==> src/rtl/reg_file_mp.sv <==
// rtl/reg_file_mp.sv - multi-port register file with registered reads and one write port.
// Define REGFILE_BYPASS_EN for write-first forwarding on same-edge read/write collisions.
module reg_file_mp #(
  parameter int DATA_W  = 32,
  parameter int ADDR_W  = 5,
  parameter int DEPTH   = 1 << ADDR_W,
  parameter int NUM_RD  = 2,
  parameter bit ZERO_R0 = 1'b1
) (
  input  logic                     clk,
  input  logic                     rst,
  input  logic [NUM_RD-1:0]        rd_en,
  input  logic [NUM_RD*ADDR_W-1:0] rd_addr,
  output logic [NUM_RD*DATA_W-1:0] rd_data,
  output logic [NUM_RD-1:0]        rd_val,
  input  logic                     wr_en,
  input  logic [ADDR_W-1:0]        wr_addr,
  input  logic [DATA_W-1:0]        wr_data,
  output logic                     wr_err
);

  // One extra bit so DEPTH == 2^ADDR_W still compares correctly.
  localparam logic [ADDR_W:0] DEPTH_W = (ADDR_W+1)'(DEPTH);

  logic [DATA_W-1:0]        mem_q [DEPTH];
  logic [NUM_RD*DATA_W-1:0] rd_data_q, rd_data_d;
  logic [NUM_RD-1:0]        rd_val_q, rd_val_d;
  logic                     wr_err_q, wr_err_d;
  logic                     wr_in_range, wr_fire;
  logic [ADDR_W-1:0]        ra [NUM_RD];

  always_comb begin
    wr_in_range = {1'b0, wr_addr} < DEPTH_W;
    wr_fire     = wr_en && wr_in_range && !(ZERO_R0 && (wr_addr == '0));
    wr_err_d    = wr_en && !wr_in_range;
  end

  always_comb begin
    rd_data_d = '0;
    rd_val_d  = rd_en;
    for (int p = 0; p < NUM_RD; p++) begin
      ra[p] = rd_addr[p*ADDR_W +: ADDR_W];
      if (rd_en[p] && ({1'b0, ra[p]} < DEPTH_W) && !(ZERO_R0 && (ra[p] == '0))) begin
        rd_data_d[p*DATA_W +: DATA_W] = mem_q[ra[p]];
`ifdef REGFILE_BYPASS_EN
        if (wr_fire && (wr_addr == ra[p])) begin
          rd_data_d[p*DATA_W +: DATA_W] = wr_data;
        end
`endif
      end
    end
  end

  always_ff @(posedge clk or posedge rst) begin
    if (rst) begin
      for (int i = 0; i < DEPTH; i++) begin
        mem_q[i] <= '0;
      end
      rd_data_q <= '0;
      rd_val_q  <= '0;
      wr_err_q  <= 1'b0;
    end else begin
      if (wr_fire) begin
        mem_q[wr_addr] <= wr_data;
      end
      rd_data_q <= rd_data_d;
      rd_val_q  <= rd_val_d;
      wr_err_q  <= wr_err_d;
    end
  end

  assign rd_data = rd_data_q;
  assign rd_val  = rd_val_q;
  assign wr_err  = wr_err_q;

endmodule

==> config.mk <==
export PLATFORM = ihp-sg13g2
export DESIGN_NAME = reg_file_mp
export DESIGN_NICKNAME = d
export VERILOG_FILES = /design/src/rtl/reg_file_mp.sv
export SDC_FILE = /design/constraint.sdc
export NUM_CORES = 2
export LEC_CHECK = 0
export ABC_AREA = 1
export BUFFER_PORTS_ARGS = -buffer_cell sg13g2_buf_2
export CORE_ASPECT_RATIO = 0.6
export CORE_UTILIZATION = 40
export DETAILED_ROUTE_END_ITERATION = 10
export PLACE_DENSITY = 0.54
export SYNTH_ARGS = -nofsm -noshare
export SYNTH_HDL_FRONTEND = slang
export SYNTH_SLANG_ARGS = --single-unit
==> constraint.sdc <==
create_clock -name clk -period 24.4 [get_ports clk]
set_input_delay 2.44 -clock clk [delete_from_list [all_inputs] [get_ports clk]]
set_output_delay 2.44 -clock clk [all_outputs]
set_load 0.005 [all_outputs]
== After elaboration in Yosys (flattened, before gate mapping) ==
Cells that the tools add are included.

* Register bits: 1090
* Input port bits: 52
* Output and inout port bits: 67

* Magnitude comparators: 4
* Muxes and demuxes: 11
* Bitwise logic cells: 3
* Reduce and logical (&&, ||, !) cells: 10

{| class="wikitable"
|+ Operator list
! cell !! count
|-
| bitwise mux 1024 bit || 1
|-
| binary-select mux 32 bit (select 5 bit) || 2
|-
| two-way mux 32 bit || 7
|-
| demux 32 bit (select 5 bit) || 1
|-
| >= comparator 6 bit (second input constant) || 3
|-
| inverter 5 -> 6 bit || 3
|-
| zero test 5 bit || 3
|-
| less-than comparator 6 x 1 -> 1 bit (second input constant) || 1
|-
| logical AND 1 bit || 4
|-
| zero test 1 bit || 3
|}

== Depth between registers and ports, before layout ==
* Depth in word-level cells: 6
* Mapped depth: 14
* Mapped depth without buffers: 11

== Worst setup path after synthesis ==
Ideal clock, no wire load.

* Kind: input port to flip-flop
* From: input port rd_addr[7]
* To: register rd_data_q[53], in the netlist rd_data[53]
* Setup time: 0.118 ns
* Data arrival time: 3.228 ns
* Required time: 24.282 ns
* Path slack: 21.054 ns
* Stages: 12
* Path buffers: 5
* Cell sequence: buf_16 inv_4 buf_16 nor2_2 buf_8 buf_16 buf_16 a21oi_1 and3_1 o21ai_1 nor2_2 nor2_2

* Word-level cells in the longest chain between the ends: 5
* Elaborated cells between the ends (all ways): 8
* Classes of those cells: 4 x mux; 1 x bitwise; 3 x reduce/logical

{| class="wikitable"
|+ RTL lines
! what !! RTL line !! source
|-
| start, declared || 13 || <nowiki>input logic [NUM_RD*ADDR_W-1:0] rd_addr,</nowiki>
|-
| inverter 5 -> 6 bit (not written as such) || 44 || <nowiki>rd_data_d[p*DATA_W +: DATA_W] = mem_q[ra[p]];</nowiki>
|-
| binary-select mux 32 bit (select 5 bit) || 44 ||
|-
| two-way mux 32 bit (not written as such) (2 in series) || 44 ||
|-
| two-way mux 32 bit (*) || 43 || <nowiki>if (rd_en[p] && ({1'b0, ra[p]} < DEPTH_W) && !(ZERO_R0 && (ra[p] == '0))) begin</nowiki>
|-
| net rd_data_d[53] || 26 || <nowiki>logic [NUM_RD*DATA_W-1:0] rd_data_q, rd_data_d;</nowiki>
|-
| end signal, assigned || 66 || <nowiki>rd_data_q <= rd_data_d;</nowiki>
|-
| end, declared || 26 ||
|}

The timed path passes the listed nets; every way through them passes the cells marked *. The select of a mux whose other input is x is not followed.
A chain may end at the register's enable or synchronous reset.

== Worst setup path after layout ==
* From: input port rd_addr[3]
* To: register rd_data_q[21], in the netlist rd_data[21]

Same word-level chain as after synthesis.

==> run metrics <==
max incr delay on CP 1.02 ns; register area share after synthesis 44.7%; Die H 452 um; antenna viol nets, final 0; Fillers 17900; Synth Net Count 7913; chip width 730 um; min-delay src mem_q[210]$_DFFE_PP0P_; post-CTS resize count 0; Synth top area share 44.7%; worst path arrival time 5.38 ns; Port-buffer cells 117; most frequent cells in the layout 2008 x nand2_1, 1345 x o21ai_1, 1117 x buf_1; Final #Nets 8614; CTS Hold Bufs 0; Area Overhead vs Synth 2.82%; slowest library cell on the worst path o21ai_1; DR WL/cell 41.3 um; post-place instance area 111000 sq um; GRT Residual Overflow 0; share of cells above drive strength 1 5.42%; vias in the first global route 57800; Syn Area/Cell 14.8 sq um; crit path launch type primary input; Final Instance Area 119000 sq um; Distinct cells, synth 32; vias 59500; Lkg Pwr 11000 nW; internal reg-to-reg setup slack 23.16 ns; cell mode on critical path a21oi_1; Pre-Repair DR Iteration Count 6; Top-Level Pins 119; Site Rows 109; Worst-Skew Late Latency 0.44 ns; total track usage 13.4%; skew final 0.0279 ns; RSZ-0062 raised after global routing no; Post-Syn Area 116000 sq um; Hold EP mem_q[210]$_DFFE_PP0P_; initial antenna violation count 2; period utilization 20.8%; Yosys top cell by area dfrbpq_1; CTS root buf buf_16; Period minus WS final 5.07 ns; Clock Sinks 1058; Cells after Synth 7861; Hold Vio Cnt, Final 0; Cell Chain, Critical Path buf_2 -> nor2_1 -> inv_2 -> o21ai_1 -> buf_1 -> a21oi_1 -> nand2_1 -> a21oi_1; Worst IR Drop VDD 0.00286 V; Core Box Area 286000 sq um; TritonCTS buffer count 182; Sum Neg Setup Slack 0 ns; initial core utilization 40.5%; Max Root-Sink Buffers 4; pwr dens 44.2 nW/um^2; max-cap violation count 0; total power 5.27 mW; post-DP HPWL 277000 um; Die Area 330000 sq um; worst r2r dst rd_data[38]$_DFF_PP0_; DR DRC count 0; Slew Limit Fails 0; DR iter-0 viols 4347; global placer's final weighted congestion 0.513; Final Setup Violations 0; crit path max fanout 8; n_diodes 0; Metal4 WL post-DR 19300 um; f_max 0.197 GHz; startpoint of the worst-slack reg-to-reg timing path mem_q[294]$_DFFE_PP0P_; commonest non-fill, non-tap cell in the layout nand2_1; setup bufs post-CTS 0; violated checks max-fanout violations; Setup CP Type primary input to flop; Seq cells post-synth 1058; CP required 24.70 ns; DR WL Metal3 185000 um; CTS tree done; top post-synthesis cells by area dfrbpq_1 45%, nand2_1 13%, o21ai_1 11%; Worst Reg-to-Reg Cells 10; largest net degree at the start of global routing 17; first-pass GRT wire length 494000 um; outcome finished with violations; Hold/Removal Path Class flop to flop; CTS clk-pin slew, worst paths 0.02 ns; routed vias/inst 6.95; Crit. End Element flop; total of warnings raised by yosys 1; Detailed Route WL 354000 um; WHS Path Cells 2; Metal2 wire length 148000 um; setup ws final 19.33 ns; max-fanout violation count 1; Tap Count 0; Worst Max-Slew Pin Slew 1.24 ns; pre-CTS setup slack 19.04 ns; Rel. slew slack 50.5%; CTS H-tree lvls 5; WHS 0.286 ns
state kept, by name (all words and copies together) (netlist names):
register	flops
rd_data	64
rd_val	2
mem_q	992
cell type report:
class,count,area [sq um],share of cell area (%)
Multi-Input combinational cell,5608,47100,39.4
Inverter,476,2690,2.26
Sequential cell,1058,51800,43.4
Timing Repair Buffer,1235,9180,7.69
Tie cell,1,7.26,0.00608
Clock buffer,188,8530,7.15
worst max path at each step:
stage	from	end	slack, ns	cells after the start
2_1_floorplan	rst	mem_q[0]$_DFFE_PP0P_	4.04	1
3_3_place_gp	rd_addr[3]	rd_data[21]$_DFF_PP0_	19.10	8
3_5_place_dp	rd_addr[3]	rd_data[21]$_DFF_PP0_	19.04	8
4_1_cts	rd_addr[3]	rd_data[0]$_DFF_PP0_	19.55	6
5_1_grt	rd_addr[3]	rd_data[0]$_DFF_PP0_	19.34	6
6_report	rd_addr[3]	rd_data[21]$_DFF_PP0_	19.33	8
through the flow:
| step | util, % | cells |
|---|---|---|
| detailed placement | 38.7 | 8378 |
| global placement | 38.7 | 8378 |
| floorplan | - | 7861 |
| global route | 41.7 | 8566 |
| finish | 41.7 | 8566 |
| CTS | 41.7 | 8566 |
where the power goes:
part,internal (mW),switching [mW]
combinational,0.222,0.396
clock,1.12,0.593
sequential,2.77,0.158
total,4.11,1.15
worst max-delay path: cells and delay by family:
| kind | cells | cell delay [ns] |
|---|---|---|
| compound gates | 3 | 1.15 |
| buf+inv | 3 | 1.00 |
| simple gates | 2 | 0.78 |
cell families after synthesis:
logic type	count (synthesis)	synth area share, %
DFF	1058	44.7
other	1	0.00626
muxes	1	0.0156
buffers and inverters	1194	14.8
and+or+nand+nor	3521	24.1
AOI/OAI and AO/OA	2086	16.5
layer usage:
layer,global-route usage [%],share of wire (%)
Metal2,27.6,42
Metal3,25.4,52
Metal4,0.331,5.4
Metal5,0.176,0.61
synthesized netlist by cell type:
cell type,n
a22oi_1,52
nor2_1,410
buf_16,54
a221oi_1,2
a21oi_2,9
nor3_2,12
nand2_2,21
inv_2,9
buf_1,96
dfrbpq_1,1058
nand4_1,2
nor2b_1,25
nand3b_1,11
nand3_1,634
nand2_1,2008
a21oi_1,673
tielo,1
nand2b_2,4
buf_4,154
a21o_1,5
nor2_2,77
o21ai_1,1345
nor3_1,83
inv_8,2
inv_1,454
mux2_1,1
nand2b_1,219
nor2b_2,13
buf_8,365
inv_4,11
and3_1,2
buf_2,49
No activity file was read; power rests on OpenSTA's default activity.
